`src/rtl/pipe_mem_pkg.sv`:
```
// Shared types for the unified memory-port arbiter: FSM states, bus owner, fetch byte-enable.
package pipe_mem_pkg;
  typedef enum logic [1:0] {IDLE, FETCH, DATA, DONE} state_e;
  typedef enum logic {OWN_IF, OWN_MEM} owner_e;
  localparam logic [3:0] BE_FULL = 4'b1111;
endpackage

```
`src/rtl/pipe_mem_port_arbiter.sv`:
```
// Arbitrates one memory bus between instruction fetch and data load/store.
// Data wins ties; fetch is forced through after STARVE_LIMIT consecutive data grants.
module pipe_mem_port_arbiter
  import pipe_mem_pkg::*;
#(
  parameter int STARVE_LIMIT = 4
) (
  input  logic        clk,
  input  logic        reset_n,
  input  logic        if_req,
  input  logic [31:0] if_addr,
  output logic [31:0] if_rdata,
  output logic        if_ack,
  input  logic        mem_req,
  input  logic        mem_we,
  input  logic [31:0] mem_addr,
  input  logic [31:0] mem_wdata,
  input  logic [3:0]  mem_byteenable,
  output logic [31:0] mem_rdata,
  output logic        mem_ack,
  output logic [31:0] bus_address,
  output logic [31:0] bus_writedata,
  output logic [3:0]  bus_byteenable,
  output logic        bus_read,
  output logic        bus_write,
  input  logic [31:0] bus_readdata,
  input  logic        bus_waitrequest,
  output logic        fetch_mem_sel
);
  localparam int SW = $clog2(STARVE_LIMIT + 1);
  localparam logic [SW-1:0] LIMIT = SW'(STARVE_LIMIT);
  localparam logic [SW-1:0] SMAX  = {SW{1'b1}};

  state_e      state_q;
  owner_e      owner_q;
  logic [SW-1:0] streak_q, streak_d;
  logic [31:0] if_rdata_q, mem_rdata_q, addr_q, wdata_q;
  logic [3:0]  be_q;
  logic        rd_q, wr_q, if_ack_q, mem_ack_q, sel_q;
  logic        grant_fetch, grant_data;

  always_comb begin
    grant_fetch = if_req && (!mem_req || streak_q == LIMIT);
    grant_data  = mem_req && !grant_fetch;
    streak_d    = '0;
    if (if_req) streak_d = (streak_q == SMAX) ? streak_q : streak_q + 1'b1;
  end

  always_ff @(posedge clk) begin
    if (!reset_n) begin
      state_q     <= IDLE;
      owner_q     <= OWN_IF;
      streak_q    <= '0;
      if_rdata_q  <= '0;
      mem_rdata_q <= '0;
      addr_q      <= '0;
      wdata_q     <= '0;
      be_q        <= '0;
      rd_q        <= 1'b0;
      wr_q        <= 1'b0;
      if_ack_q    <= 1'b0;
      mem_ack_q   <= 1'b0;
      sel_q       <= 1'b1;
    end else begin
      if_ack_q  <= 1'b0;
      mem_ack_q <= 1'b0;
      case (state_q)
        IDLE: begin
          if (grant_fetch) begin
            state_q  <= FETCH;
            owner_q  <= OWN_IF;
            rd_q     <= 1'b1;
            wr_q     <= 1'b0;
            addr_q   <= if_addr;
            wdata_q  <= '0;
            be_q     <= BE_FULL;
            streak_q <= '0;
            sel_q    <= 1'b1;
          end else if (grant_data) begin
            state_q  <= DATA;
            owner_q  <= OWN_MEM;
            rd_q     <= !mem_we;
            wr_q     <= mem_we;
            addr_q   <= mem_addr;
            wdata_q  <= mem_wdata;
            be_q     <= mem_byteenable;
            streak_q <= streak_d;
            sel_q    <= 1'b0;
          end
        end
        FETCH, DATA: begin
          // Command registers stay untouched while the bus stalls.
          if (!bus_waitrequest) begin
            state_q <= DONE;
            rd_q    <= 1'b0;
            wr_q    <= 1'b0;
            if (owner_q == OWN_IF) begin
              if_rdata_q <= bus_readdata;
              if_ack_q   <= 1'b1;
            end else begin
              if (!wr_q) mem_rdata_q <= bus_readdata;
              mem_ack_q <= 1'b1;
            end
          end
        end
        DONE: begin
          state_q <= IDLE;
          sel_q   <= 1'b1;
        end
        default: state_q <= IDLE;
      endcase
    end
  end

  assign if_rdata       = if_rdata_q;
  assign if_ack         = if_ack_q;
  assign mem_rdata      = mem_rdata_q;
  assign mem_ack        = mem_ack_q;
  assign bus_address    = addr_q;
  assign bus_writedata  = wdata_q;
  assign bus_byteenable = be_q;
  assign bus_read       = rd_q;
  assign bus_write      = wr_q;
  assign fetch_mem_sel  = sel_q;
endmodule
```
`config.mk`:
```
export PLATFORM = asap7
export DESIGN_NAME = pipe_mem_port_arbiter
export DESIGN_NICKNAME = d
export VERILOG_FILES = /design/src/rtl/pipe_mem_pkg.sv /design/src/rtl/pipe_mem_port_arbiter.sv
export SDC_FILE = /design/constraint.sdc
export NUM_CORES = 1
export LEC_CHECK = 0
export ABC_AREA = 0
export BUFFER_PORTS_ARGS = -buffer_cell BUFx2_ASAP7_75t_R
export CORE_MARGIN = 1.2
export CORE_UTILIZATION = 51
export CORNER = BC
export CTS_CLUSTER_DIAMETER = 5
export DETAILED_ROUTE_END_ITERATION = 10
export MAX_ROUTING_LAYER = M5
export PLACE_DENSITY = 0.94
export SYNTH_ARGS = -nofsm -noshare
export SYNTH_HDL_FRONTEND = slang
export SYNTH_SLANG_ARGS = --single-unit
export TNS_END_PERCENT = 20
```
`constraint.sdc`:
```
# times in ps, capacitances in fF
create_clock -name clk -period 190 [get_ports clk]
set_input_delay 38 -clock clk [delete_from_list [all_inputs] [get_ports clk]]
set_output_delay 38 -clock clk [all_outputs]
set_load 0.5 [all_outputs]
```
`asap7_excerpts/config.mk`:
```
# Excerpt of asap7/config.mk
# The design's config.mk overrides what is set with ?=.
export DONT_USE_CELLS          = *x1p*_ASAP7* *xp*_ASAP7*
export DONT_USE_CELLS          += SDF* ICG*
export IO_PLACER_H             ?= M4
export IO_PLACER_V             ?= M5
export MIN_ROUTING_LAYER       ?= M2
export MIN_CLK_ROUTING_LAYER   ?= M4
export MAX_ROUTING_LAYER       ?= M7
```
`asap7_excerpts/tech.lef`:
```
# Excerpt of asap7/lef/asap7_tech_1x_201209.lef
LAYER M2
  TYPE ROUTING ;
  DIRECTION HORIZONTAL ;
  WIDTH 0.018 ;
  PITCH 0.045 0.036 ;
END M2
LAYER M3
  TYPE ROUTING ;
  DIRECTION VERTICAL ;
  PITCH 0.036 ;
  WIDTH 0.018 ;
END M3
LAYER M4
  TYPE ROUTING ;
  DIRECTION HORIZONTAL ;
  PITCH 0.048 ;
  WIDTH 0.024 ;
END M4
LAYER M5
  TYPE ROUTING ;
  DIRECTION VERTICAL ;
  PITCH 0.048 ;
  WIDTH 0.024 ;
END M5
LAYER M6
  TYPE ROUTING ;
  DIRECTION HORIZONTAL ;
  PITCH 0.064 ;
  WIDTH 0.032 ;
END M6
LAYER M7
  TYPE ROUTING ;
  DIRECTION VERTICAL ;
  PITCH 0.064 ;
  WIDTH 0.032 ;
  TYPE ROUTING ;
  DIRECTION VERTICAL ;
END M7
# Excerpt of asap7/lef/asap7sc7p5t_28_R_1x_220121a.lef
SITE asap7sc7p5t
  CLASS CORE ;
  SIZE 0.054 BY 0.270 ;
END asap7sc7p5t
```
`asap7_excerpts/setRC.tcl`:
```
# Excerpt of asap7/setRC.tcl
# Resistance in kohm and capacitance in fF, per um of wire. Final timing uses extracted values instead.
set_layer_rc -layer M2 -resistance 4.62311E-02 -capacitance 1.84542E-01
set_layer_rc -layer M3 -resistance 3.63251E-02 -capacitance 1.53955E-01
set_layer_rc -layer M4 -resistance 2.03083E-02 -capacitance 1.89434E-01
set_layer_rc -layer M5 -resistance 1.93005E-02 -capacitance 1.71593E-01
set_layer_rc -layer M6 -resistance 1.18619E-02 -capacitance 1.76146E-01
set_layer_rc -layer M7 -resistance 1.25311E-02 -capacitance 1.47030E-01
set_wire_rc -signal -resistance 3.23151E-02 -capacitance 1.73323E-01
set_wire_rc -clock -resistance 5.13971E-02 -capacitance 1.44549E-01
```
`asap7_excerpts/cells.lib`:
```
/* Parts of the Liberty data used for synthesis and timing (excerpt, values as in the source). It
   holds, for a selection of cell families, the type with the most instances after synthesis of the
   first run. It also covers part of the worst setup path after layout of the first run. Delay
   tables are given for some arcs of that path. Units and nominal conditions, the same in each file,
   are given once. Everything else is left out. */
/* asap7/lib/NLDM/asap7sc7p5t_INVBUF_RVT_FF_nldm_220122.lib.gz */
library (asap7sc7p5t_INVBUF_RVT_FF_nldm_211120) {
  delay_model : table_lookup;
  capacitive_load_unit (1,ff);
  leakage_power_unit : "1pW";
  time_unit : "1ps";
  voltage_unit : "1V";
  nom_temperature : 0;
  nom_voltage : 0.77;
  operating_conditions (PVT_0P77V_0C) {
    process : 1;
    temperature : 0;
    voltage : 0.77;
  }
  cell (INVx1_ASAP7_75t_R) {
    area : 0.04374;
    leakage_power () {
      value : 32.6162;
    }
    pin (Y) {
      direction : output;
      function : "!A";
    }
    pin (A) {
      direction : input;
      capacitance : 0.683716;
    }
  }
}
/* asap7/lib/NLDM/asap7sc7p5t_OA_RVT_FF_nldm_211120.lib.gz */
library (asap7sc7p5t_OA_RVT_FF_nldm_211120) {
  cell (OA211x2_ASAP7_75t_R) {
    area : 0.11664;
    leakage_power () {
      value : 109.87;
    }
    pin (Y) {
      direction : output;
      function : "(A1 * B * C) + (A2 * B * C)";
    }
    pin (A1) {
      direction : input;
      capacitance : 0.541166;
    }
    pin (A2) {
      direction : input;
      capacitance : 0.570419;
    }
    pin (B) {
      direction : input;
      capacitance : 0.437017;
    }
    pin (C) {
      direction : input;
      capacitance : 0.447261;
    }
  }
}
/* asap7/lib/NLDM/asap7sc7p5t_SIMPLE_RVT_FF_nldm_211120.lib.gz */
library (asap7sc7p5t_SIMPLE_RVT_FF_nldm_250407) {
  lu_table_template (delay_template_7x7) {
    variable_1 : input_net_transition;
    variable_2 : total_output_net_capacitance;
  }
  cell (AND2x2_ASAP7_75t_R) {
    area : 0.08748;
    pin (Y) {
      direction : output;
      function : "(A * B)";
      timing () {
        related_pin : "B";
        timing_sense : positive_unate;
        timing_type : combinational;
        cell_fall (delay_template_7x7) {
          index_1 ("5, 10, 20, 40, 80, 160, 320");
          index_2 ("1.44, 2.88, 5.76, 11.52, 23.04, 46.08, 92.16");
          values ( \
            "13.9294, 16.1726, 19.993, 26.9498, 40.448, 67.2566, 120.767", \
            "15.5715, 17.8149, 21.6388, 28.6146, 42.1023, 68.8939, 122.448", \
            "18.7696, 20.9977, 24.8384, 31.8057, 45.2973, 72.1149, 125.675", \
            "23.5796, 25.9486, 29.8863, 36.932, 50.426, 77.243, 130.764", \
            "30.38, 32.9329, 37.0757, 44.2087, 57.7727, 84.57, 138.107", \
            "40.1348, 43.0062, 47.404, 54.7516, 68.3536, 95.1079, 148.678", \
            "54.5025, 57.6843, 62.6229, 70.5026, 84.3015, 110.899, 164.382" \
          );
        }
      }
    }
    pin (A) {
      direction : input;
      capacitance : 0.565527;
    }
    pin (B) {
      direction : input;
      capacitance : 0.577011;
    }
  }
  cell (NAND2x1_ASAP7_75t_R) {
    area : 0.08748;
    cell_leakage_power : 73.0228;
    leakage_power () {
      value : 73.0228;
    }
    pin (Y) {
      direction : output;
      function : "(!A) + (!B)";
      timing () {
        related_pin : "B";
        timing_sense : negative_unate;
        timing_type : combinational;
        cell_rise (delay_template_7x7) {
          index_1 ("5, 10, 20, 40, 80, 160, 320");
          index_2 ("0.72, 1.44, 2.88, 5.76, 11.52, 23.04, 46.08");
          values ( \
            "6.22961, 8.31209, 12.2772, 19.9626, 35.14, 65.3641, 125.764", \
            "7.80387, 9.91639, 13.8902, 21.6295, 36.8554, 67.1283, 127.512", \
            "10.0462, 12.84, 17.2648, 25.0184, 40.2995, 70.6058, 131.058", \
            "13.3297, 16.99, 22.7989, 31.8865, 47.2529, 77.6117, 138.115", \
            "18.2496, 23.0692, 30.6842, 42.7136, 61.0688, 91.7357, 152.261", \
            "25.8527, 32.0535, 42.1948, 58.0262, 82.2779, 119.461, 180.477", \
            "38.1517, 46.3585, 59.5284, 80.5217, 112.785, 161.697, 236.168" \
          );
        }
      }
    }
    pin (A) {
      direction : input;
      capacitance : 1.07898;
    }
    pin (B) {
      direction : input;
      capacitance : 1.08055;
    }
  }
  cell (NOR2x1_ASAP7_75t_R) {
    area : 0.08748;
    cell_leakage_power : 45.8729;
    leakage_power () {
      value : 45.8729;
    }
    pin (Y) {
      direction : output;
      function : "(!A * !B)";
    }
    pin (A) {
      direction : input;
      capacitance : 1.08944;
    }
    pin (B) {
      direction : input;
      capacitance : 1.10419;
    }
  }
}
/* asap7/lib/NLDM/asap7sc7p5t_SEQ_RVT_FF_nldm_220123.lib */
library (asap7sc7p5t_SEQ_RVT_FF_nldm_220123) {
  lu_table_template (delay_template_7x7) {
    variable_1 : input_net_transition;
    variable_2 : total_output_net_capacitance;
  }
  cell (DFFHQNx1_ASAP7_75t_R) {
    area : 0.2916;
    leakage_power () {
      value : 150.698;
    }
    pin (QN) {
      direction : output;
      function : "IQN";
    }
    pin (CLK) {
      direction : input;
      capacitance : 0.52201;
    }
    pin (D) {
      direction : input;
      capacitance : 0.62135;
    }
    ff (IQN,IQNN) {
      clocked_on : "CLK";
      next_state : "!D";
    }
  }
  cell (DFFHQNx2_ASAP7_75t_R) {
    area : 0.30618;
    pin (QN) {
      direction : output;
      function : "IQN";
      timing () {
        related_pin : "CLK";
        timing_sense : non_unate;
        timing_type : rising_edge;
        cell_fall (delay_template_7x7) {
          index_1 ("5, 10, 20, 40, 80, 160, 320");
          index_2 ("1.44, 2.88, 5.76, 11.52, 23.04, 46.08, 92.16");
          values ( \
            "39.9083, 43.9944, 50.5164, 60.307, 76.102, 104.324, 158.391", \
            "41.4538, 45.5373, 52.0612, 61.8517, 77.669, 105.848, 159.919", \
            "44.188, 48.2708, 54.794, 64.5851, 80.403, 108.583, 162.654", \
            "48.1432, 52.2227, 58.7419, 68.5314, 84.3531, 112.534, 166.609", \
            "53.3144, 57.3981, 63.9267, 73.7042, 89.5405, 117.754, 171.809", \
            "59.9845, 64.0592, 70.5744, 80.354, 96.1821, 124.364, 178.501", \
            "68.22, 72.2877, 78.7983, 88.5969, 104.403, 132.608, 186.727" \
          );
        }
      }
    }
    pin (CLK) {
      direction : input;
      capacitance : 0.521959;
    }
    pin (D) {
      direction : input;
      capacitance : 0.621553;
    }
    ff (IQN,IQNN) {
      clocked_on : "CLK";
      next_state : "!D";
    }
  }
}
```
# Word-level counts from Yosys, hierarchy flattened
# Index checks and enable logic that the tools add are counted.
dict set report word_totals {
  output_inout_bits 137
  reg_bits 143
  elab_cells 74
  in_bits 138
}
dict set report op_classes {
  bitwise 5
  n_reduce_logical 19
  n_mux 28
  n_eq_ne 8
  add_sub_neg 1
}
# operator count
set op_table {}
lappend op_table {{two-way mux 32 bit} 4}
lappend op_table {{two-way mux 3 bit} 4}
lappend op_table {{two-way mux 1 bit} 11}
lappend op_table {{AND reduction 3 bit} 3}
lappend op_table {{two-way mux 4 bit} 2}
lappend op_table {{== test 3 bit, second input constant} 2}
lappend op_table {{two-way mux 2 bit} 3}
lappend op_table {{!= test 3 bit, second input constant} 2}
lappend op_table {{case mux 1 bit (2 select lines)} 3}
lappend op_table {{case mux 2 bit (3 select lines)} 1}
lappend op_table {{AND reduction 2 bit} 3}
lappend op_table {{nonzero test 2 bit} 3}
lappend op_table {{NOT 1 bit} 5}
lappend op_table {{== test 2 bit, second input constant} 2}
lappend op_table {{AND reduction 4 bit} 1}
lappend op_table {{adder 3 x 1 -> 3 bit, second input constant} 1}
lappend op_table {{logical NOT 1 bit} 3}
lappend op_table {{OR reduction 3 bit} 1}
lappend op_table {{== test 2 x 1 -> 1 bit, second input constant} 1}
lappend op_table {{logical AND 1 bit} 2}
lappend op_table {{logical NOT 2 bit} 1}
lappend op_table {{!= test 2 bit, second input constant} 1}
lappend op_table {{OR reduction 2 bit} 1}
lappend op_table {{logical OR 1 bit} 1}

# Longest topological paths before layout
# Gate-level depths: netlist of the first run.
dict set report logic_depth {
  depth_word 8
  ltp_mapped 8
  ltp_nobuf 4
}

# Worst setup path after synthesis of the first run
# OpenSTA, ideal clock, no wires.
dict set report synth_timing {
  kind {reg2reg}
  from {register streak_q[1]}
  to {register addr_q[11], in the netlist bus_address[11]}
  synth_period_minus_slack_ps 178.2
  n_path_buf 4
  required_ps 175.0
  stages_incl_launch_ff 9
  setup_slack_ps 11.8
  arrival_time_ps 163.2
  setup_time_ps 15.0
  cell_sequence {DFFHQNx1 -> BUFx6f -> AND2x2 -> AO32x1 -> BUFx3 -> BUFx12f -> BUFx4f -> NOR2x1 -> OA21x2}
}
dict set report synth_between {
  elab_chain_len 7
  word_cells_on_any_way 8
  cone_classes {eq/ne (1); mux (1); reduce/logical (6)}
}
# element line
set synth_rtl {}
lappend synth_rtl {{start: declaration} pipe_mem_port_arbiter.sv:36} ;# logic [SW-1:0] streak_q, streak_d;
lappend synth_rtl {{start signal: assignment} pipe_mem_port_arbiter.sv:87} ;# streak_q <= streak_d;
lappend synth_rtl {{== test 3 bit (*)} pipe_mem_port_arbiter.sv:43} ;# grant_fetch = if_req && (!mem_req || streak_q == LIMIT);
lappend synth_rtl {{logical OR 1 bit (*)} pipe_mem_port_arbiter.sv:43}
lappend synth_rtl {{logical AND 1 bit (*)} pipe_mem_port_arbiter.sv:43}
lappend synth_rtl {{logical NOT 1 bit} pipe_mem_port_arbiter.sv:44} ;# grant_data = mem_req && !grant_fetch;
lappend synth_rtl {{logical AND 1 bit} pipe_mem_port_arbiter.sv:44}
lappend synth_rtl {{nonzero test 2 bit (no line)} -}
lappend synth_rtl {{AND reduction 2 bit (no line)} -}
lappend synth_rtl {{end signal: assignment} pipe_mem_port_arbiter.sv:74} ;# addr_q <= if_addr;
lappend synth_rtl {{end signal: assignment} pipe_mem_port_arbiter.sv:84} ;# addr_q <= mem_addr;
lappend synth_rtl {{end: declaration} pipe_mem_port_arbiter.sv:37} ;# logic [31:0] if_rdata_q, mem_rdata_q, addr_q, wdata_q;
# Every way passes the cells marked *; elsewhere a longest branch is shown, timed or not.
# A chain may end at the register's enable or synchronous reset.

# Worst setup path after layout of the first run
dict set report layout_timing {
  from {register state_q[0]}
  to {register wdata_q[2], in the netlist bus_writedata[2]}
}
dict set report layout_between {
  elab_chain_len 2
}
# element line
set layout_rtl {}
lappend layout_rtl {{start: declaration} pipe_mem_port_arbiter.sv:34} ;# state_e state_q;
lappend layout_rtl {{start signal: assignment} pipe_mem_port_arbiter.sv:51} ;# state_q <= IDLE;
lappend layout_rtl {{start signal: assignment} pipe_mem_port_arbiter.sv:70} ;# state_q <= FETCH;
lappend layout_rtl {{start signal: assignment} pipe_mem_port_arbiter.sv:80} ;# state_q <= DATA;
lappend layout_rtl {{logical NOT 2 bit} pipe_mem_port_arbiter.sv:67} ;# case (state_q)
lappend layout_rtl {{AND reduction 2 bit (no line)} -}
lappend layout_rtl {{end signal: assignment} pipe_mem_port_arbiter.sv:85} ;# wdata_q <= mem_wdata;
lappend layout_rtl {{end: declaration} pipe_mem_port_arbiter.sv:37}
# No other way between the ends.

# Use of the excerpt's cells after synthesis of the first run
# cell count area_um2
set synth_cell_usage {}
lappend synth_cell_usage {INVx1 176 7.698}
lappend synth_cell_usage {DFFHQNx1 143 41.699}
lappend synth_cell_usage {NAND2x1 100 8.748}
lappend synth_cell_usage {OA211x2 74 8.631}
lappend synth_cell_usage {NOR2x1 38 3.324}
lappend synth_cell_usage {AND2x2 35 3.062}
lappend synth_cell_usage {{types not in the excerpt (15)} 217 23.430}
lappend synth_cell_usage {total 783 96.592}

# Slew, load and delay along the final worst setup path of the first run
# With extracted wires. A load is pins plus wire; the timer also models wire resistance, so a delay can differ from the table's value at that load.
dict set report layout_path_start {
  kind {reg2reg}
  launch_clk_at_ps 60.7
}
# cell pins edges wire_delay_in_ps input_slew_ps fanout output_load_fF cell_delay_ps
set layout_path_arcs {}
lappend layout_path_arcs {DFFHQNx2 CLK->QN rise->fall 0.0 11.3 5 5.44 51.5}
lappend layout_path_arcs {OA211x2 C->Y fall->fall 0.5 28.6 3 4.99 41.1}
lappend layout_path_arcs {BUFx24 A->Y fall->fall 0.5 21.0 48 71.55 25.3}
lappend layout_path_arcs {NAND2x1 B->Y fall->rise 24.3 80.8 1 1.44 23.1}
lappend layout_path_arcs {OAI22x1 B2->Y rise->fall 0.1 26.0 1 0.71 9.9}
lappend layout_path_arcs {AND2x2 B->Y fall->fall 0.1 20.2 1 0.75 17.7}
dict set report layout_path_end {
  arrival_time_ps 254.8
  required_ps 245.8
  setup_slack_ps -9.0
}

==> results of run 1 <==
-- where the power goes --
| group | total [mW] | switching [mW] | leakage (nW) | internal [mW] |
|---|---|---|---|---|
| clock | 1.26 | 0.460 | 5.40 | 0.800 |
| sequential | 1.45 | 0.0848 | 23.3 | 1.37 |
| combinational | 0.999 | 0.455 | 50.1 | 0.544 |
| total | 3.71 | 1.00 | 78.8 | 2.71 |
-- registers in the layout (all words and copies together), names as in the netlist --
signal	cells
if_ack	1
if_rdata	32
state_q	2
bus_read	1
fetch_mem_sel	1
mem_rdata	32
bus_write	1
mem_ack	1
bus_byteenable	4
bus_writedata	32
owner_q	1
streak_q	3
bus_address	32
-- worst reg2reg max path: cells and delay by family (launching register included) --
kind | cells | stage delay, ps
flops | 1 | 51
simple gates | 2 | 65
compound gates | 2 | 52
buf+inv | 1 | 26
-- worst paths after layout --
| check | start | endpoint | slack [ps] | cells after the start |
|---|---|---|---|---|
| max | state_q[0] | bus_writedata[2] | -9 | 5 |
| min | mem_wdata[19] | bus_writedata[19] | 3 | 4 |
| max reg2reg | state_q[0] | bus_writedata[2] | -9 | 5 |
| min reg2reg | owner_q | owner_q | 46 | 1 |
-- kinds of logic (layout without fill, tap and decap cells) --
group                     Yosys count  count (layout)  share of synthesized area
DFF                               143             143                      0.432
and+or+nand+nor                   183             183                      0.166
xor gates and xnor gates            1               1                    0.00181
AOI/OAI and AO/OA                 219             219                      0.254
buffers and inverters             237             544                      0.147
-- through the flow --
stage / setup TNS (ps) / power (mW) / std cells / utilization
finish: -62.7 / 3.71 / 1190 / 0.681
global route: 0 / 3.81 / 1190 / 0.681
CTS: 0 / 3.71 / 1190 / 0.678
detailed placement: 0 / 2.46 / 1127 / 0.634
global placement: 0 / 2.44 / 1127 / 0.634
floorplan: 0 / 2.19 / 783 / -
-- routing by layer --
metal  vias to the layer above  track usage  wire [um]
M1                        3056            -          -
M2                        3776        0.212        784
M3                         516        0.187        959
M4                         132       0.0622        318
M5                           0       0.0418        145
M6                           0            -          0
M7                           -            -          0
-- repair_timing --
item,4_1_cts,5_1_grt
endpoints found under the setup margin,0,36
hold buffers,32,0
resized for setup,0,10
endpoints found under the hold margin,64,0
-- synth_stat cells (12+ instances only) --
master                number
BUFx3_ASAP7_75t_R         12
OAI22x1_ASAP7_75t_R       33
INVx1_ASAP7_75t_R        176
DFFHQNx1_ASAP7_75t_R     143
OA21x2_ASAP7_75t_R        68
NOR2x1_ASAP7_75t_R        38
AO21x1_ASAP7_75t_R        36
BUFx2_ASAP7_75t_R         28
NAND2x1_ASAP7_75t_R      100
BUFx6f_ASAP7_75t_R        12
OA211x2_ASAP7_75t_R       74
AND2x2_ASAP7_75t_R        35
-- area by class of cell --
class,instances,area share
timing repair buffer,337,0.212
tap,100,0.0231
sequential,143,0.331
clock buffer,26,0.0425
inverter,176,0.0610
multi-input combinational,403,0.327
clock inverter,5,0.00324
==> metrics list, run 1 <==
- DIE WIDTH: 16.2 um
- The worst pin sits at a relative slew slack of 0.740.
- The first detailed-routing pass ran for 4 iterations.
- Power density relative to cell area: 29400 mW/mm2
* Setup-failing EPs final: 11
- VDD sags by at most 12.2 mV.
* Synth Register Bits: 143
* Iteration-0 DRC count of the detailed router: 163
- Final critical path time including I/O delays and setup: 199 ps
* Post-synthesis instance total: 783
- In this run the core area contains 50 standard-cell rows.
- The worst setup path is captured at a register.
- Fraction of synthesized cell area taken by the top area cell type: 0.432
- Peak Freq: 5.02 GHz
- Layout Area Growth over Synthesis: 30.5%
* Register clock-pin slew on the reported worst setup and hold paths: 13 ps
* Post-Synthesis Net Count: 921
- CTS H-tree depth: 4
- Worst Path Buf+Inv: 1
- Run status: finished with violations
* Number of antenna diodes: 0
* Residual overflow from global routing: 0
* Worst path required time: 246 ps
- Skew-Pair Late Insertion Delay: 61 ps
- For this run, the post-layout net count is 1216.
- Number of maximum-capacitance violations: 0
* Critical setup path kind: register to register
* Netlist cell types: 21
- Routability-driven placement finished with a final weighted congestion of 0.590.
- Via count: 7480
- For the final database, setup skew stands at 3.61 ps.
- After detailed routing, the average wire length per cell comes to 1.85 um.
* Number of primary I/O pins: 275
- Leaving out fill and tap cells, the most frequent cell in the layout is BUFx2_ASAP7_75t_R.
* Flip-flop and latch area: 41.7 um2
* GR Util All Layers: 0.132
- Dividing the synthesized area by the synthesized cell count gives 0.123 um2.
- Hold timing on the final database bottoms out at a slack of 2.72 ps.
- The library cells used most frequently in the layout, excluding fill and tap cells, are BUFx2_ASAP7_75t_R, INVx1_ASAP7_75t_R, DFFHQNx1_ASAP7_75t_R, NAND2x1_ASAP7_75t_R, OA211x2_ASAP7_75t_R.
- Unrepaired setup endpoints after global routing: false
- Across all setup checks in the final design, the least slack found is -9.04 ps.
* WL final: 2210 um
- Number of design rule violations left after detail routing: 0
* Final Cycle Share: 1.05
- Final hold violation count: 0
- In this run the deepest clock path goes through 2 buffers.
* Root buffer cell: BUFx4_ASAP7_75t_R
- Register area share after synthesis: 0.432
* Clock tree from TritonCTS: done
* Failing checks: negative setup slack
- Area of combinational cells with multiple inputs: 41.2 um2
- Number of routed nets with antenna violations: 0
- Post-synthesis cell area: 96.6 um2
* Worst setup slack after placement: 1.81 ps
- The worst hold path belongs to the class primary input to register.
- In this run the post-CTS setup repair buffer count came out at 0.
- Of the cells placed in the final design, the portion with a size suffix greater than 1 is 0.511.
- Floorplan die area: 261 um2
* CTS Buf Count: 17
* Core region area: 185 um2
* CP cell instances: OA211x2 -> BUFx24 -> NAND2x1 -> OAI22x1 -> AND2x2
* Yosys top cell by area: DFFHQNx1_ASAP7_75t_R
* Top cells by area, synth: DFFHQNx1_ASAP7_75t_R, NAND2x1_ASAP7_75t_R, OA211x2_ASAP7_75t_R
- After filler insertion, the fill cell instance count of the layout stands at 858.
- Area of all placed cells without fillers: 126 um2
- The initial utilization of the core area, before any placement, comes to 0.522.
- Cell with the largest stage delay on the worst path: DFFHQNx2_ASAP7_75t_R
* Final number of max-transition violations: 0
- The placed instances occupy a cell area of 117 um2.
* Die boundary height: 16.2 um
- The number of global-route vias before repair is 7420.
* First-pass GRT wire length: 3510 um
* Setup crit start kind: register
- Summed over all cells, the static leakage comes to 78.8 nW.
- The HPWL after detailed placement is 1680 um.
- In the synthesized netlist the async set-or-reset flop fraction comes to 0.
- Entering global routing, the biggest net connects 49 pins.
- Worst slew pin tran: 83.3 ps
* CP max stage delay: 51 ps
- For this run, the number of Yosys warnings is 1.
- Along the worst path, the maximum fanout reaches 48.
- Ratio of routed vias to standard cells: 6.29
- Clock sink count: 143
- Port buffering added 274 buffers.
* Prevailing post-synth register cell: DFFHQNx1_ASAP7_75t_R
- Data arrival time at the worst-slack endpoint: 255 ps
- Largest delay contributor family on the critical path: flip-flops
No activity file was read; power rests on OpenSTA's default activity.
==> inputs of run 2 (changes only) <==
Settings changed: CORE_ASPECT_RATIO from default to 0.9.
==> run 2 against run 1 <==
The run now ends clean. Final cell count increased by 0.67%. Sequential cell count unchanged. Largest cell class unchanged. First-iteration DRC count decreased by 32%. Global-route usage increased by 0.37 points. Non-clock buffer count increased by 13. Hold slack got worse by 0.077 ps. Count of clock-buffer cells in the layout increased by 1. Largest power group unchanged.
==> metrics list, run 2 (synthesized netlist as in run 1, its figures left out) <==
- Register clock-pin slew on the reported worst setup and hold paths: 13 ps (about the same)
- Drt wl/cell: 1.90 um (+2.6%)
- The cell row count is 47 (-6.0%).
- Iteration-0 DRC count of the detailed router: 111 (-32%)
* Core region area: 183 um2 (-1.2%)
- The worst setup path is of the register to register kind.
- The slew at the pin with the worst max-slew slack was 59.3 ps (-23.9 ps).
- From synthesis to final layout, the design area changed by 30.8%.
- Clock network power share: 0.332 (-0.007)
* CP max stage delay: 50 ps (-2 ps)
- Largest delay contributor family on the critical path: simple AND/OR/NAND/NOR gates
* Data arrival time at the worst-slack endpoint: 240 ps (-14 ps)
- Worst Path Buf+Inv: 1 (unchanged)
- The total power density per cell area is 29300 mW/mm2 (-0.45%).
- DIE WIDTH: 16.9 um (+4.6%)
- The global-route total usage across every layer came to 0.136 (+0.00367).
* Leakage component of the power: 79.1 nW (+0.37%)
* Logic gate share of total power: 0.275 (+0.006)
- The wire length of the first global-routing pass came to 3540 um (+0.91%).
* Nets: 1229 (+1.1%)
* Floorplan die area: 261 um2 (about the same)
* Post-route worst hold slack: 2.65 ps (-0.0769 ps)
* Most common cell after layout, fill and taps aside: BUFx2_ASAP7_75t_R
* Buffers inserted during post-CTS setup optimization: 0 (unchanged)
* Overall Power: 3.70 mW (-0.25%)
* Final critical path time including I/O delays and setup: 188 ps (-11.0 ps)
- Worst Reg2Reg Path Length in Cells: 5 (unchanged)
* Number of primary I/O pins: 275 (unchanged)
* Critical path capture point type: register
- The deepest clock path buffer count was 2 (unchanged).
- Power Internal: 2.70 mW (-0.48%)
- Most frequent cells in the layout: BUFx2_ASAP7_75t_R, INVx1_ASAP7_75t_R, DFFHQNx1_ASAP7_75t_R, NAND2x1_ASAP7_75t_R, OA211x2_ASAP7_75t_R
- The flow ran to the end, and the final reports show no timing, DRC or antenna violations.
* Relative contribution of sequential cells to total power: 0.392 (about the same)
* Sw power: 1.00 mW (+0.40%)
* Initial Utilization: 0.528 (+0.00628)
- Peak Freq: 5.32 GHz (+5.9%)
- Final hold violation count: 0 (unchanged)
* WL final: 2280 um (+3.3%)
- Setup repair after global routing could not meet its margin everywhere.
- CTS Buf Count: 17 (unchanged)
- The cell depth of the worst min-delay path came to 4 (unchanged).
- Setup crit start kind: register
* CTS H-tree depth: 4 (unchanged)
- Setup-failing EPs final: 0 (-11)
* Vias in the first global route: 7229 (-2.6%)
* Via count: 7573 (+1.2%)
- First-pass iteration count of the detailed router: 3 (-1)
* Post-layout utilization of the core: 0.691 (+0.00963)
* Class of the most critical hold timing path: primary input to register
- The via density per instance was 6.32 (+0.57%).
* Worst path required time: 242 ps (-3 ps)
* Top fanout value on the critical path: 32 (-33%)
* Clock sink count: 143 (unchanged)
- The path length in cells of the critical path was 5 (unchanged).
- Sw Ratio: 0.271 (+0.00173)
- Number of antenna diodes: 0 (unchanged)
- The total congestion overflow after global routing was 0 (unchanged).
- Placer's final routability congestion estimate: 0.590 (about the same)
- Final std cells w/o fill: 1198 (+0.67%)
- The number of placed instances with taps included is 1134 (+0.62%).
- Clock tree from TritonCTS: done
- Final Cycle Share: 0.989 (-0.0581)
* Cell with the largest stage delay on the worst path: DFFHQNx2_ASAP7_75t_R
* Root buffer cell: BUFx4_ASAP7_75t_R
- The pin count of the biggest net entering global routing came to 47 (-4.1%).
- Number of design rule violations left after detail routing: 0 (unchanged)
- Skew-Pair Late Insertion Delay: 61 ps (about the same)
* Maximum VDD drop: 11.3 mV (-7.3%)
- Number of maximum-capacitance violations: 0 (unchanged)
* Die boundary height: 15.5 um (-4.4%)
* Final Skew: 3.38 ps (-0.232 ps)
* CP cell instances: XNOR2x1 -> OR4x2 -> BUFx10 -> NAND2x1 -> OA211x2
- The number of filler instances in the final layout is 812 (-5.4%).
- The total half-perimeter wirelength after legalization and detailed placement was 1710 um (+2.2%).
- The fraction of layout instances using a drive strength above 1 was 0.510 (-0.00105).
- Final number of max-transition violations: 0 (unchanged)
* Number of routed nets with antenna violations: 0 (unchanged)
- The count of input and output buffers was 274 (unchanged).
- Headroom to the max-slew limit: 0.815 (+0.0747)
[run 2: changes by cell type in the layout (fill, tap and decap cells not counted), sizes merged]
cell / previous run / this run
BUF: 363 / 377
[run 2: power groups by stage]
| stage | Combinational (mW) | Clock [mW] | Sequential, mW |
|---|---|---|---|
| after detailed placement | 0.998 | 0 | 1.49 |
| after floorplan | 0.720 | 0 | 1.47 |
| after CTS | 1.02 | 1.24 | 1.45 |
| after global routing | 1.07 | 1.27 | 1.46 |
| after global placement | 0.984 | 0 | 1.48 |
| final | 1.02 | 1.23 | 1.45 |
[run 2: through the flow]
step / cell area (um2) / TNS, ps / setup WS (ps)
global placement: 118 / 0 / 3.80
finish: 126 / 0 / 2.00
global route: 126 / -0.102 / -0.102
CTS: 126 / 0 / 8.99
floorplan: 96.6 / 0 / 11.8
detailed placement: 118 / 0 / 2.21
[run 2: per-layer routing]
layer | vias up | global-route usage | wire length, um
M5 | 0 | 0.0393 | 133
M6 | 0 | - | 0
M1 | 3082 | - | -
M7 | - | - | 0
M3 | 577 | 0.193 | 1000
M4 | 131 | 0.0705 | 361
M2 | 3783 | 0.215 | 783
[run 2: worst paths after layout]
kind	start	to	slack (ps)
worst min register to register	owner_q	owner_q	45
worst min-delay path	mem_addr[6]	bus_address[6]	3
worst max-delay path	state_q[0]	mem_rdata[24]	2
worst max register to register	state_q[0]	mem_rdata[24]	2
[run 2: area by class of cell]
cell class | instances | area [um2] | area share
sequential | 143 | 41.7 | 0.330
multi-input combinational | 403 | 40.8 | 0.323
timing repair buffer | 350 | 27.8 | 0.220
inverter | 176 | 7.70 | 0.0609
clock buffer | 27 | 5.23 | 0.0414
tap | 94 | 2.74 | 0.0217
clock inverter | 5 | 0.423 | 0.00335
[run 2: timing repair]
action,in CTS,in global routing
gates resized for setup,0,3
setup endpoints to repair,0,5
hold buffers,32,0
endpoints found under the hold margin,64,0
[run 2: worst min-delay path, cell delays in order]
cell                delay (ps)
BUFx2_ASAP7_75t_R           10
INVx1_ASAP7_75t_R            5
NOR2x1_ASAP7_75t_R           7
OA21x2_ASAP7_75t_R          16
==> inputs of run 3 (changes only) <==
Clock period 190 ps to 210 ps, I/O delays scaled along.
==> run 3 against run 2 <==
Sequential share of layout area increased by 0.59 points. First-iteration DRC count increased by 41%. Largest power group unchanged. Hold slack improved by 0.38 ps. Die area unchanged. Critical path depth unchanged.
==> metrics list, run 3 (synthesized netlist as in run 1, its figures left out) <==
- The run finished with clean final reports.
- Area of all placed cells without fillers: 124 um2 (-1.8%)
- Final critical path time including I/O delays and setup: 191 ps (+3.18 ps)
- Critical setup path kind: register to register
- Routed length on M3: 951 um (-5.0%)
- DPL Wire Length: 1660 um (-2.8%)
- The global-route total usage across every layer came to 0.129 (-0.00699).
* Critical path capture point type: register
- The post-route DRC violation count came to 0 (unchanged).
- Pin count of the biggest net entering global routing: 61 (+30%)
* Port bufs: 274 (unchanged)
- The cell sitting at the root of the clock tree is a BUFx4_ASAP7_75t_R.
- The area after detailed placement was 116 um2 (-1.6%).
- The number of placed instances with taps included is 1117 (-1.5%).
- Die boundary height: 15.5 um (unchanged)
* Final Skew: 3.60 ps (+0.220 ps)
- Maximum VDD drop: 9.81 mV (-13%)
- The worst stage delay on the critical path is 47 ps (-3 ps).
* Skew-Pair Late Insertion Delay: 61 ps (about the same)
* Initial Utilization: 0.528 (unchanged)
* Data arrival time at the worst-slack endpoint: 247 ps (+7 ps)
* Via count: 7480 (-1.2%)
* Ratio of routed vias to standard cells: 6.34 (+0.36%)
* Drt wl/cell: 1.87 um (-1.7%)
- CP cell instances: INVx1 -> AO32x2 -> BUFx24 -> AO21x1 -> OA21x2
* Setup-failing EPs final: 0 (unchanged)
- The tightest min-delay check is of the primary input to register type.
* Buffer levels on the longest clock path: 2 (unchanged)
- Layout cell share with drive strength beyond 1: 0.500 (-0.00950)
- The die footprint came to 261 um2 (unchanged).
- The slew at the pin with the worst max-slew slack was 85.7 ps (+26.4 ps).
- Clock sink count: 143 (unchanged)
- The storage element area is 41.7 um2 (about the same).
- Register clock-pin slew on the reported worst setup and hold paths: 12 ps (about the same)
- The total congestion overflow after global routing was 0 (unchanged).
- Most common cell after layout, fill and taps aside: BUFx2_ASAP7_75t_R
- The H-tree depth reported by CTS is 4 (unchanged).
- Headroom to the max-slew limit: 0.732 (-0.0824)
* Unrepaired setup endpoints after global routing: false
- CTS Buf Count: 17 (unchanged)
- The total area of multi-input combinational cells came to 40.8 um2 (unchanged).
- The final design utilization came to 0.678 (-0.0124).
- Nets: 1210 (-1.5%)
- Number of gates resized after CTS: 0 (unchanged)
- The routed length on M2 is 796 um (+1.7%).
* Vias in the first global route: 7105 (-1.7%)
- The core area is 183 um2 (unchanged).
- For this design, the slowest cell found on the critical path is DFFHQNx1_ASAP7_75t_R.
* Number of core rows: 47 (unchanged)
- The area growth from synthesis to layout is 28.5%.
- The final RePlAce weighted congestion is 0.605 (+2.4%).
- The number of maximum-capacitance constraint violations was 0 (unchanged).
- The number of pins with negative max-slew slack in the final report came to 0 (unchanged).
- The total setup buffers inserted after CTS is 0 (unchanged).
* Worst path required time: 266 ps (+24 ps)
- The final setup TNS is 0 ps (unchanged).
- Setup crit start kind: register
- The wire length of the first global-routing pass was 3400 um (-4.0%).
- Post-route worst hold slack: 3.03 ps (+0.382 ps)
- WL final: 2210 um (-3.3%)
- DIE WIDTH: 16.9 um (unchanged)
- Most frequent cells in the layout: BUFx2_ASAP7_75t_R, INVx1_ASAP7_75t_R, DFFHQNx1_ASAP7_75t_R, NAND2x1_ASAP7_75t_R, OA211x2_ASAP7_75t_R
- The total power density per cell area is 26600 mW/mm2 (-9.4%).
- Final std cells w/o fill: 1179 (-1.6%)
- The sum of internal, switching and leakage power was 3.30 mW (-11%).
- The amount of wire on M4 after detailed routing came to 331 um (-8.3%).
- Iteration-0 DRC count of the detailed router: 156 (+41%)
- The number of hold violations in the final report came to 0 (unchanged).
* Number of primary I/O pins: 275 (unchanged)
* First-pass iteration count of the detailed router: 3 (unchanged)
- Leakage component of the power: 76.6 nW (-3.1%)
- The number of nets still failing antenna checks after routing came to 0 (unchanged).
* Worst setup slack after placement: 10.2 ps (+8.00 ps)
- Peak Freq: 5.23 GHz (-1.7%)
- TritonCTS built the clock tree.
- Top fanout value on the critical path: 60 (+88%)
* Final Cycle Share: 0.910 (-0.0791)
- Number of antenna diodes: 0 (unchanged)
- The number of filler instances in the final layout came to 860 (+5.9%).
- Final critical-path setup slack: 18.8 ps (+16.8 ps)
-- run 3: cell count changes in the layout (fill, tap and decap cells not counted), moves of 2 or more --
cell,change
BUFx6f_ASAP7_75t_R,-11
BUFx2_ASAP7_75t_R,-2
BUFx10_ASAP7_75t_R,-2
BUFx3_ASAP7_75t_R,-5
-- run 3: final timing paths --
| path | startpoint | end | slack [ps] | cells after the start |
|---|---|---|---|---|
| worst min-delay path | bus_readdata[0] | if_rdata[0] | 3 | 2 |
| worst max-delay path | streak_q[2] | bus_address[4] | 19 | 5 |
| worst min register to register | owner_q | owner_q | 45 | 1 |
| worst max register to register | streak_q[2] | bus_address[4] | 19 | 5 |
-- run 3: final cells by class --
cell class	count	share of cell area
tap	94	0.0221
multi-input combinational	403	0.329
clock buffer	27	0.0412
clock inverter	5	0.00352
timing repair buffer	331	0.207
sequential	143	0.336
inverter	176	0.0620
-- run 3: power breakdown --
| part | switching [mW] | leakage (nW) | internal (mW) |
|---|---|---|---|
| combinational | 0.406 | 48.2 | 0.477 |
| clock | 0.419 | 5.11 | 0.680 |
| sequential | 0.0764 | 23.2 | 1.24 |
-- run 3: repair_timing --
action | 4_1_cts | 5_1_grt
setup endpoints to repair | 0 | 0
hold endpoints to repair | 8 | 46
hold buffers | 7 | 23
-- run 3: metal layers --
layer / vias up / part of all wire / global-route usage
M1: 3044 / - / -
M2: 3758 / 0.36 / 0.216
M3: 551 / 0.43 / 0.173
M4: 127 / 0.15 / 0.0624
M5: 0 / 0.057 / 0.0407
M6: 0 / 0 / -
M7: - / 0 / -
-- run 3: critical path, delay by kind of cell, from the launching register on --
family	cells	cell delay (ps)
compound gates	3	75
buf+inv	2	37
flops	1	47
